**config.mk**
```make
export PLATFORM = ihp-sg13g2
export DESIGN_NAME = cla_pipe_addsub
export DESIGN_NICKNAME = d
export VERILOG_FILES = /design/src/rtl/cla_pipe_addsub_cla_block.sv /design/src/rtl/cla_pipe_addsub.sv
export SDC_FILE = /design/constraint.sdc
export NUM_CORES = 1
export LEC_CHECK = 0
export ABC_CLOCK_PERIOD_IN_PS = 2350
export BUFFER_PORTS_ARGS = -buffer_cell sg13g2_buf_1
export CAP_MARGIN = 20
export CORE_ASPECT_RATIO = 1.5
export CORE_MARGIN = 24
export CORE_UTILIZATION = 25
export CTS_CLUSTER_SIZE = 4
export DETAILED_ROUTE_END_ITERATION = 8
export HOLD_SLACK_MARGIN = 0.02
export PLACE_DENSITY = 0.45
export SLEW_MARGIN = 30
export SYNTH_ARGS = -nofsm -noshare
export SYNTH_HDL_FRONTEND = slang
export SYNTH_SLANG_ARGS = --single-unit
```
**constraint.sdc**
```tcl
create_clock -name clk -period 2.35 [get_ports clk]
set_input_delay 0 -clock clk [delete_from_list [all_inputs] [get_ports clk]]
set_output_delay 0 -clock clk [all_outputs]
set_load 0.005 [all_outputs]
```
**src/rtl/cla_pipe_addsub_cla_block.sv**
```systemverilog
// rtl/cla_pipe_addsub_cla_block.sv - combinational W-bit carry-lookahead block
// Exposes the carry into the top bit so the caller can form signed overflow.
module cla_block #(
  parameter int W = 8
) (
  input  logic [W-1:0] a,
  input  logic [W-1:0] b,
  input  logic         ci,
  output logic [W-1:0] s,
  output logic         co,
  output logic         c_msb
);

  logic [W-1:0] g;
  logic [W-1:0] p;
  logic [W:0]   c;

  assign g = a & b;
  assign p = a ^ b;

  always_comb begin
    c = {{W{1'b0}}, ci};
    for (int i = 0; i < W; i++) begin
      c[i+1] = g[i] | (p[i] & c[i]);
    end
  end

  assign s     = p ^ c[W-1:0];
  assign co    = c[W];
  assign c_msb = c[W-1];

endmodule

```
**src/rtl/cla_pipe_addsub.sv**
```systemverilog
// rtl/cla_pipe_addsub.sv - pipelined CLA adder/subtractor, one BLK-bit block per stage
// Global stall: every stage shifts together when the output slot is free or being taken.
module cla_pipe_addsub #(
  parameter int N   = 32,
  parameter int BLK = 8
) (
  input  logic         clk,
  input  logic         rst_n,
  input  logic         in_valid,
  output logic         in_ready,
  input  logic [N-1:0] a,
  input  logic [N-1:0] b,
  input  logic         cin,
  input  logic         sub,
  output logic         out_valid,
  input  logic         out_ready,
  output logic [N-1:0] sum,
  output logic         cout,
  output logic         ovf,
  output logic         zero
);

  localparam int STAGES = N / BLK;

  logic advance;

  assign advance  = ~out_valid | out_ready;
  assign in_ready = advance;

  for (genvar k = 0; k < STAGES; k++) begin : g_stage
    localparam int LO = (k + 1) * BLK;

    logic [BLK-1:0] blk_a;
    logic [BLK-1:0] blk_b;
    logic [BLK-1:0] blk_s;
    logic           blk_ci;
    logic           blk_co;
    logic           v_d;
    logic [LO-1:0]  s_d;
    logic [LO-1:0]  s_q;
    logic           co_q;
    logic           v_q;

    // Stage 0 conditions the raw operands; later stages read the previous registers.
    if (k == 0) begin : g_in
      assign blk_a  = a[BLK-1:0];
      assign blk_b  = b[BLK-1:0] ^ {BLK{sub}};
      assign blk_ci = sub | cin;
      assign v_d    = in_valid;
      assign s_d    = blk_s;
    end else begin : g_in
      assign blk_a  = g_stage[k-1].g_fwd.a_q[BLK-1:0];
      assign blk_b  = g_stage[k-1].g_fwd.b_q[BLK-1:0];
      assign blk_ci = g_stage[k-1].co_q;
      assign v_d    = g_stage[k-1].v_q;
      assign s_d    = {blk_s, g_stage[k-1].s_q};
    end

    // Operand bits not yet consumed travel with the transaction.
    if (k < STAGES - 1) begin : g_fwd
      localparam int HI = N - LO;

      logic [HI-1:0] a_d;
      logic [HI-1:0] b_d;
      logic [HI-1:0] a_q;
      logic [HI-1:0] b_q;

      if (k == 0) begin : g_src
        assign a_d = a[N-1:BLK];
        assign b_d = b[N-1:BLK] ^ {HI{sub}};
      end else begin : g_src
        assign a_d = g_stage[k-1].g_fwd.a_q[HI+BLK-1:BLK];
        assign b_d = g_stage[k-1].g_fwd.b_q[HI+BLK-1:BLK];
      end

      always_ff @(posedge clk or negedge rst_n) begin
        if (!rst_n) begin
          a_q <= '0;
          b_q <= '0;
        end else if (advance) begin
          a_q <= a_d;
          b_q <= b_d;
        end
      end
    end

    if (k == STAGES - 1) begin : g_last
      logic blk_cmsb;
      logic ovf_q;
      logic zero_q;

      cla_block #(.W(BLK)) u_blk (
        .a     (blk_a),
        .b     (blk_b),
        .ci    (blk_ci),
        .s     (blk_s),
        .co    (blk_co),
        .c_msb (blk_cmsb)
      );

      always_ff @(posedge clk or negedge rst_n) begin
        if (!rst_n) begin
          ovf_q  <= 1'b0;
          zero_q <= 1'b0;
        end else if (advance) begin
          ovf_q  <= blk_co ^ blk_cmsb;
          zero_q <= (s_d == '0);
        end
      end
    end else begin : g_mid
      cla_block #(.W(BLK)) u_blk (
        .a     (blk_a),
        .b     (blk_b),
        .ci    (blk_ci),
        .s     (blk_s),
        .co    (blk_co),
        .c_msb ()
      );
    end

    always_ff @(posedge clk or negedge rst_n) begin
      if (!rst_n) begin
        s_q  <= '0;
        co_q <= 1'b0;
        v_q  <= 1'b0;
      end else if (advance) begin
        s_q  <= s_d;
        co_q <= blk_co;
        v_q  <= v_d;
      end
    end
  end

  assign sum       = g_stage[STAGES-1].s_q;
  assign cout      = g_stage[STAGES-1].co_q;
  assign out_valid = g_stage[STAGES-1].v_q;
  assign ovf       = g_stage[STAGES-1].g_last.ovf_q;
  assign zero      = g_stage[STAGES-1].g_last.zero_q;

endmodule

```
==> results of run 1 <==
-- sequential cells by signal, indices dropped and copies added (netlist names) --
name               count
sum                   32
g_stage.s_q           48
g_stage.g_fwd.b_q     48
ovf                    1
g_stage.v_q            3
zero                   1
out_valid              1
g_stage.g_fwd.a_q     48
g_stage.co_q           3
cout                   1
-- cells by family after synthesis --
logic type / after synthesis / synth area share, %
XOR/XNOR: 92 / 8.268
buffers and inverters: 65 / 3.516
multiplexers: 123 / 13.82
flip-flops: 186 / 56.41
AO/OA/AOI/OAI: 123 / 7.570
AND/OR/NAND/NOR: 201 / 10.41
-- layout by cell type (no fill, tap or decap), types with 2 or more instances in the layout --
master	Yosys	routed
dfrbpq_1	186	186
buf_1	39	179
mux2_1	123	123
xnor2_1	75	75
nand2_1	73	73
o21ai_1	73	73
dlygate4sd3_1	0	52
buf_16	2	49
nor2_1	44	44
a21oi_1	25	25
inv_1	15	21
nor3_1	19	19
xor2_1	17	17
nand3_1	12	12
or2_1	11	11
nor4_1	10	10
buf_2	5	9
a21o_1	8	8
and2_1	7	7
a21oi_2	7	7
nand2b_1	6	6
a221oi_1	6	6
nand4_1	5	5
nor2b_1	4	4
a22oi_1	4	4
or4_1	2	2
and3_1	2	2
or4_2	2	2
-- worst min-delay path by stage --
stage | cells after the start | startpoint | end
6_report | 4 | a[4] | g_stage[0].s_q[4]
5_1_grt | 4 | a[4] | g_stage[0].s_q[4]
4_1_cts | 4 | a[4] | g_stage[0].s_q[4]
3_5_place_dp | 2 | a[14] | g_stage[0].g_fwd.a_q[6]
3_3_place_gp | 2 | a[13] | g_stage[0].g_fwd.a_q[5]
2_1_floorplan | 0 | rst_n | cout
-- critical path, cell delays in order (launching register included) --
cell and delay, ps:
dfrbpq_1 220, a21oi_2 80, or3_1 230, nand2_2 70, a221oi_1 90, o21ai_1 260
a21oi_2 130, o21ai_1 250, xnor2_1 180, mux2_1 120
-- per-layer routing --
metal	wire length, um	share of wire [%]	track usage (%)	up-vias
Metal5	0	0	0	-
Metal4	114	0.38	0	0
Metal3	14240	47	7.625	26
Metal2	15940	53	10.64	2638
Metal1	-	-	-	3352
-- repair_timing --
| item | in CTS | in global routing |
|---|---|---|
| endpoints found under the setup margin | 0 | 0 |
| hold endpoints to repair | 52 | 0 |
| hold buffers | 52 | 0 |
-- Yosys cell counts --
library cell and number:
nand4_1 5, or3_1 1, nand2_2 1, nand2_1 73
or4_2 2, nor2b_2 1, nand2b_1 6, a21o_1 8
nor2b_1 4, mux2_1 123, buf_1 39, o21ai_1 73
dfrbpq_1 186, buf_4 3, a21oi_2 7, xor2_1 17
or4_1 2, buf_16 2, inv_1 15, nor3_1 19
xnor2_1 75, buf_8 1, a21oi_1 25, and2_1 7
a22oi_1 4, or2_1 11, buf_2 5, nor4_1 10
nand3_1 12, and3_1 2, a221oi_1 6, or2_2 1
nor2_1 44
-- stage by stage --
| step | std cells | cell area, um2 |
|---|---|---|
| after global routing | 1035 | 20150 |
| final | 1035 | 20150 |
| after detailed placement | 928 | 17050 |
| after CTS | 1035 | 20150 |
| after floorplan | 790 | 16150 |
| after global placement | 928 | 17050 |
-- power breakdown --
part	internal (uW)	switching (uW)	total, uW
combinational	1650	1390	3040
clock	3030	1160	4190
sequential	6190	678	6870
-- final cells by class --
type / count / area [um2] / share of cell area [%]
flip-flops and latches: 186 / 9112 / 45.22
multi-input cells: 539 / 6472 / 32.12
repair buffers: 240 / 2230 / 11.07
clock buffers: 49 / 2223 / 11.03
inverters: 15 / 81.65 / 0.4052
clock inverters: 6 / 32.66 / 0.1621
==> flow_summary.json, run 1 <==
{
  "hold_viol_final": 0,
  "netlist_area_um2": 16150,
  "ys_top_cells_by_area": "dfrbpq_1 56%, mux2_1 14%, xnor2_1 6.7%",
  "die_w_um": 255.5,
  "finalSetupTns_ps": 0,
  "fin_nets": 1101,
  "post_drt_wl_per_cell_um": 29.27,
  "syn_avg_cell_area_um2": 20.45,
  "yosysWarningCount": 1,
  "r2r_cells": 9,
  "clk_latency_ps": 290,
  "violations": "max-fanout violations",
  "crit_type": "reg2reg",
  "antenna_found_initial": 0,
  "final-setup-viol-count": 0,
  "h-tree-depth": 5,
  "track_usage_pct": 4.493,
  "ys_ff_latch": 186,
  "endpoint_kind": "flip-flop",
  "startpoint": "g_stage[2].co_q",
  "drv_slew": 0,
  "antenna_cells": 0,
  "hp-class": "in2reg",
  "grt_overflow": 0,
  "clock_skew_ps": 5.926,
  "root_buffer": "buf_16",
  "rsz0062_at_grt": "false",
  "drive_gt1_share_pct": 6.763,
  "slew-limit-headroom_pct": 78.05,
  "dr.pass1.iters": 4,
  "clock_path_buffers": 3,
  "nFillCells": 4066,
  "synth_largest_area_cell": "dfrbpq_1",
  "synthCells": 790,
  "routed_wl_um": 30290,
  "critPathMaxFanout": 5,
  "clkTransAtPathRegs_ps": 20,
  "r2r-end": "sum[31]",
  "grt_pass1_vias": 6600,
  "numCtsBuffers": 49,
  "crit_arrival_ps": 1920,
  "cts.sinks": 186,
  "total_power_uw": 14100,
  "rows": 81,
  "grt_pass1_wl_um": 46300,
  "seq_area_frac_synth_pct": 56.41,
  "cts_resized": 0,
  "power_density_nw_per_um2": 699.6,
  "status": "finished, violations left",
  "area_growth_pct": 24.76,
  "gp_congestion": 0.4946,
  "whs_ps": 64.16,
  "yosysTopAreaCellShare_pct": 56.41,
  "rr_startpoint": "g_stage[2].co_q",
  "tap_cells": 0,
  "period_share_pct": 74.28,
  "fin_crit_ps": 1745,
  "initial_utilization_pct": 25.44,
  "power.leakage_uw": 2.863,
  "dieArea_um2": 91820,
  "core-area_um2": 63490,
  "dpl.hpwl_um": 23720,
  "start_kind": "flip-flop",
  "grt_max_degree": 17,
  "crit_end": "sum[31]",
  "max_freq_ghz": 0.5729,
  "via_per_inst": 5.813,
  "vdd_drop_max_uv": 7489,
  "first_iter_violations": 157,
  "vias": 6016,
  "syn_nets": 860,
  "worst_pin_slew_ps": 550.4,
  "worst_ep_required_time_ps": 2530,
  "maxCapViolCount": 0,
  "io_buffers": 106,
  "io_pins": 107,
  "drt.antenna.violating_nets": 0,
  "final_core_util_pct": 31.74,
  "drv_fanout": 1,
  "die_h_um": 359.3,
  "dp_slack_ps": 474.0,
  "synth_cell_types": 33,
  "cts_tree": "built",
  "ff2ff_setup_slack_ps": 600,
  "fin_ws_ps": 604.5,
  "cts_setup_buffers": 0,
  "drcViolationCount": 0
}
Power figures use the tool's default switching activity.
==> run 2, diff against run 1 <==
- ABC_CLOCK_PERIOD_IN_PS: 2350 -> 1800
- clock period: 2.35 -> 1.8 ns (I/O delays scaled with it)
==> flow_summary.json, run 2 (synthesized netlist as in run 1, its figures left out) <==
{
  "worst_pin_slew_ps": 361.9,
  "grt_max_degree": 17,
  "final_area_um2": 20250,
  "violations": "max-fanout violations",
  "fin_nets": 1112,
  "post_drt_wl_per_cell_um": 29.59,
  "combPwrFrac_pct": 21.7,
  "antenna_found_initial": 0,
  "ff2ff_setup_slack_ps": 150,
  "final_core_util_pct": 31.89,
  "hold_viol_final": 0,
  "multiInputGateArea_um2": 6472,
  "slew-limit-headroom_pct": 85.57,
  "via_per_inst": 5.821,
  "rsz0062_at_grt": "false",
  "period_share_pct": 91.41,
  "drcViolationCount": 0,
  "vdd_drop_max_uv": 32330,
  "start_kind": "flip-flop",
  "power_density_nw_per_um2": 912.0,
  "hp-class": "in2reg",
  "endpoint_kind": "flip-flop",
  "root_buffer": "buf_16",
  "nFillCells": 4081,
  "critPathMaxFanout": 5,
  "p_sw_uw": 4246,
  "p_seq_share_pct": 48.6,
  "power.internal_uw": 14220,
  "clock_path_buffers": 3,
  "area_growth_pct": 25.34,
  "hold_path.startpoint": "b[6]",
  "crit_type": "reg2reg",
  "tap_cells": 0,
  "dieArea_um2": 91820,
  "numCtsBuffers": 49,
  "routed_wl_um": 30960,
  "final_cells": 1046,
  "crit_arrival_ps": 1810,
  "crit_family": "compound AO/OA/AOI/OAI gates",
  "top_regs": "g_stage.g_fwd.a_q: 48 flops, g_stage.g_fwd.b_q: 48 flops, g_stage.s_q: 48 flops",
  "drv_slew": 0,
  "cts.sinks": 186,
  "io_buffers": 106,
  "slowest_stage": "o21ai_1",
  "gr-usage-metal2_pct": 11.32,
  "status": "finished, violations left",
  "h-tree-depth": 5,
  "grt_pass1_vias": 6748,
  "cp_num_buf_inv": 1,
  "crit_chain": "a21oi_2, or3_1, nand2_2, a221oi_1, o21ai_1, a21oi_2, o21ai_1, buf_1, or2_1, nand3_1",
  "grt_overflow": 0,
  "vias": 6089,
  "clkPwrFrac_pct": 29.6,
  "die_w_um": 255.5,
  "finalSetupTns_ps": 0,
  "initial_utilization_pct": 25.44,
  "cts_tree": "built",
  "rows": 81,
  "cpPeakStageDelay_ps": 250,
  "use_metal4_pct": 0,
  "top_usage_layer": "Metal2",
  "core-area_um2": 63490,
  "drv_fanout": 1,
  "gp_congestion": 0.4976,
  "dr.pass1.iters": 4,
  "track_usage_pct": 4.653,
  "rr_startpoint": "g_stage[2].co_q",
  "grt.metal3_usage_pct": 7.662,
  "placed_area_um2": 17140,
  "dp_cells": 937,
  "clkTransAtPathRegs_ps": 20,
  "max_freq_ghz": 0.6078,
  "drt.antenna.violating_nets": 0,
  "fin_crit_ps": 1645,
  "grt_pass1_wl_um": 47540,
  "die_h_um": 359.3,
  "antenna_cells": 0,
  "clock_skew_ps": 3.542,
  "dpl.hpwl_um": 24530,
  "power.leakage_uw": 2.849,
  "drive_gt1_share_pct": 6.883,
  "final_common_cell": "buf_1",
  "mostFrequentLayoutCells": "189 x buf_1, 186 x dfrbpq_1, 123 x mux2_1, 75 x xnor2_1",
  "worst_ep_required_time_ps": 1970,
  "swShare_pct": 22.99,
  "io_pins": 107,
  "first_iter_violations": 240,
  "startpoint": "g_stage[2].co_q",
  "final-setup-viol-count": 0,
  "regArea_um2": 9112,
  "maxCapViolCount": 0,
  "clk_latency_ps": 290
}
## run 2: cell count changes in the layout (fill, tap and decap cells not counted), sizes merged
cell,change
dlygate4sd3,-1
buf,+12
## run 2: final cells by class
cell class	count	share of cell area (%)
sequential	186	45.01
multi-input combinational	539	31.97
timing repair buffer	251	11.48
clock buffer	49	10.98
inverter	15	0.4033
clock inverter	6	0.1613
## run 2: power groups by stage
stage | Clock [uW] | Combinational [uW] | Sequential (uW)
3_3_place_gp | 0 | 3990 | 9060
5_1_grt | 5740 | 4560 | 9200
4_1_cts | 5550 | 4100 | 9050
3_5_place_dp | 0 | 4010 | 9080
2_1_floorplan | 0 | 3110 | 8660
6_report | 5470 | 4010 | 8980
## run 2: stage by stage
step / hold slack [ps] / setup slack [ps] / power (uW)
3_3_place_gp: 190.4 / 158.8 / 13050
6_report: 69.35 / 154.6 / 18460
2_1_floorplan: 97.01 / 338.9 / 11770
4_1_cts: 28.94 / 98.74 / 18690
3_5_place_dp: 189.3 / 72.42 / 13090
5_1_grt: 47.24 / 16.83 / 19510
## run 2: metal layers
metal | share of wire [%] | wire (um)
Metal2 | 53 | 16550
Metal3 | 46 | 14340
Metal4 | 0.20 | 61
Metal5 | 0 | 0
## run 2: tightest hold or removal path, cell delays in order
cell     delay, ps
buf_1          100
xor2_1         100
xnor2_1         80
o21ai_1         50
## run 2: path summary, 6_finish.rpt
| path | to | cells past startpoint |
|---|---|---|
| min in group asynchronous | sum[28] | 2 |
| worst min-delay path | g_stage[0].s_q[6] | 4 |
| max in group asynchronous | g_stage[0].g_fwd.a_q[9] | 4 |
| worst min register to register | g_stage[0].s_q[5] | 2 |
| worst max register to register | ovf | 10 |
| worst max-delay path | ovf | 10 |
## run 2: repair_timing
action,in CTS,in global routing
hold buffers,51,0
resized for setup,0,0
endpoints found under the setup margin,0,2
hold endpoints to repair,52,0
setup buffers,0,3
==> run 3, diff against run 2 <==
- CORE_MARGIN: 24 -> unset
==> flow_summary.json, run 3 (synthesized netlist as in run 1, its figures left out) <==
{
  "drv_fanout": 1,
  "max_freq_ghz": 0.6212,
  "clkTransAtPathRegs_ps": 20,
  "whs_ps": 64.76,
  "dpl.hpwl_um": 23840,
  "crit_end": "sum[31]",
  "die_h_um": 346.3,
  "first_iter_violations": 308,
  "vdd_drop_max_uv": 7738,
  "violations": "max-fanout violations",
  "rr_startpoint": "g_stage[2].co_q",
  "drv_slew": 0,
  "startpoint": "g_stage[2].co_q",
  "rows": 81,
  "r2r-end": "sum[31]",
  "tap_cells": 0,
  "power_density_nw_per_um2": 908.1,
  "fin_nets": 1120,
  "clock_skew_ps": 6.757,
  "cts.sinks": 186,
  "gp_congestion": 0.4721,
  "io_buffers": 106,
  "antenna_cells": 0,
  "hp-class": "in2reg",
  "worst_ep_required_time_ps": 1970,
  "crit_arrival_ps": 1780,
  "numCtsBuffers": 49,
  "clock_path_buffers": 3,
  "hold_viol_final": 0,
  "io_pins": 107,
  "endpoint_kind": "flip-flop",
  "die_w_um": 242.5,
  "dieArea_um2": 83990,
  "clk_latency_ps": 290,
  "top_regs": "g_stage.g_fwd.a_q: 48 flops, g_stage.g_fwd.b_q: 48 flops, g_stage.s_q: 48 flops",
  "r2r_cells": 10,
  "area_growth_pct": 25.72,
  "root_buffer": "buf_16",
  "nFillCells": 4082,
  "period_share_pct": 89.43,
  "drcViolationCount": 0,
  "grt_max_degree": 17,
  "fin_crit_ps": 1610,
  "drive_gt1_share_pct": 6.831,
  "drt.antenna.violating_nets": 0,
  "crit_chain": "a21oi_2, or3_1, nand2_2, a221oi_1, o21ai_1, a21oi_2, o21ai_1, buf_2, xnor2_1, mux2_1",
  "initial_utilization_pct": 25.50,
  "final-setup-viol-count": 0,
  "crit_cells": 10,
  "routed_wl_um": 30450,
  "core-area_um2": 63340,
  "finalSetupTns_ps": 0,
  "ff2ff_setup_slack_ps": 190,
  "grt_overflow": 0,
  "via_per_inst": 5.803,
  "mostFrequentLayoutCells": "196 x buf_1, 186 x dfrbpq_1, 123 x mux2_1, 75 x xnor2_1",
  "worst_pin_slew_ps": 305.0,
  "slew-limit-headroom_pct": 87.84,
  "hold_path.startpoint": "b[4]",
  "maxCapViolCount": 0,
  "final_area_um2": 20310,
  "post_drt_wl_per_cell_um": 28.89,
  "status": "finished, violations left",
  "slowest_stage": "o21ai_1",
  "vias": 6116,
  "crit_type": "reg2reg",
  "h-tree-depth": 5,
  "grt_pass1_wl_um": 46760,
  "critPathMaxFanout": 5,
  "cp_num_buf_inv": 1,
  "track_usage_pct": 4.928,
  "cpPeakStageDelay_ps": 250,
  "placed_area_um2": 17190,
  "start_kind": "flip-flop",
  "power.leakage_uw": 2.836,
  "cts_tree": "built",
  "antenna_found_initial": 0,
  "crit_family": "compound AO/OA/AOI/OAI gates",
  "final_common_cell": "buf_1",
  "rsz0062_at_grt": "false",
  "dr.pass1.iters": 4,
  "grt_pass1_vias": 6675,
  "total_power_uw": 18440
}
## run 3: changes by cell type in the layout (fill, tap and decap cells not counted), sizes merged
cell	delta
buf	+7
dlygate4sd3	+1
## run 3: worst register-to-register path: cells and delay by family, from the launching register on
kind	cells	stage delay (ps)
simple gates	2	290
mux	1	110
buf+inv	1	120
flops	1	220
compound gates	5	650
xor+xnor	1	110
## run 3: power breakdown
part	internal (uW)	total [uW]	switching, uW
registers	8090	8970	887
logic	2180	4010	1840
clock network	3950	5450	1500
## run 3: final cells by class
| class | count | area [um2] | share of cell area, % |
|---|---|---|---|
| multi-input combinational | 539 | 6472 | 31.87 |
| clock buffer | 49 | 2223 | 10.95 |
| clock inverter | 6 | 32.66 | 0.1608 |
| inverter | 15 | 81.65 | 0.4021 |
| sequential | 186 | 9112 | 44.87 |
| timing repair buffer | 259 | 2386 | 11.75 |
## run 3: stage by stage
stage                     util [%]  instances  setup slack (ps)
after floorplan                  -        790             338.9
after global placement       27.12        944             180.3
after detailed placement     27.14        946             138.3
after CTS                    32.04       1053             133.2
after global routing         32.06       1054             57.77
final                        32.06       1054             190.2
## run 3: worst min path at each step
stage,end,slack [ps],cells past startpoint
after floorplan,cout,100,0
after global placement,g_stage[0].g_fwd.a_q[3],190,2
after detailed placement,g_stage[0].g_fwd.a_q[21],190,2
after CTS,g_stage[0].s_q[4],50,4
after global routing,g_stage[0].s_q[4],60,4
final,g_stage[0].s_q[4],60,4
## run 3: what timing repair did
item	4_1_cts	5_1_grt
resized for setup	0	0
setup endpoints to repair	0	2
hold buffers	52	0
endpoints found under the hold margin	51	0
setup buffers	0	1
## run 3: per-layer routing
metal	share of wire [%]	vias to the layer above	wire length, um	global-route usage [%]
Metal5	0	-	0	0
Metal4	0.71	0	215	0.05061
Metal3	41	49	12490	7.348
Metal2	58	2669	17750	12.79
Metal1	-	3398	-	-
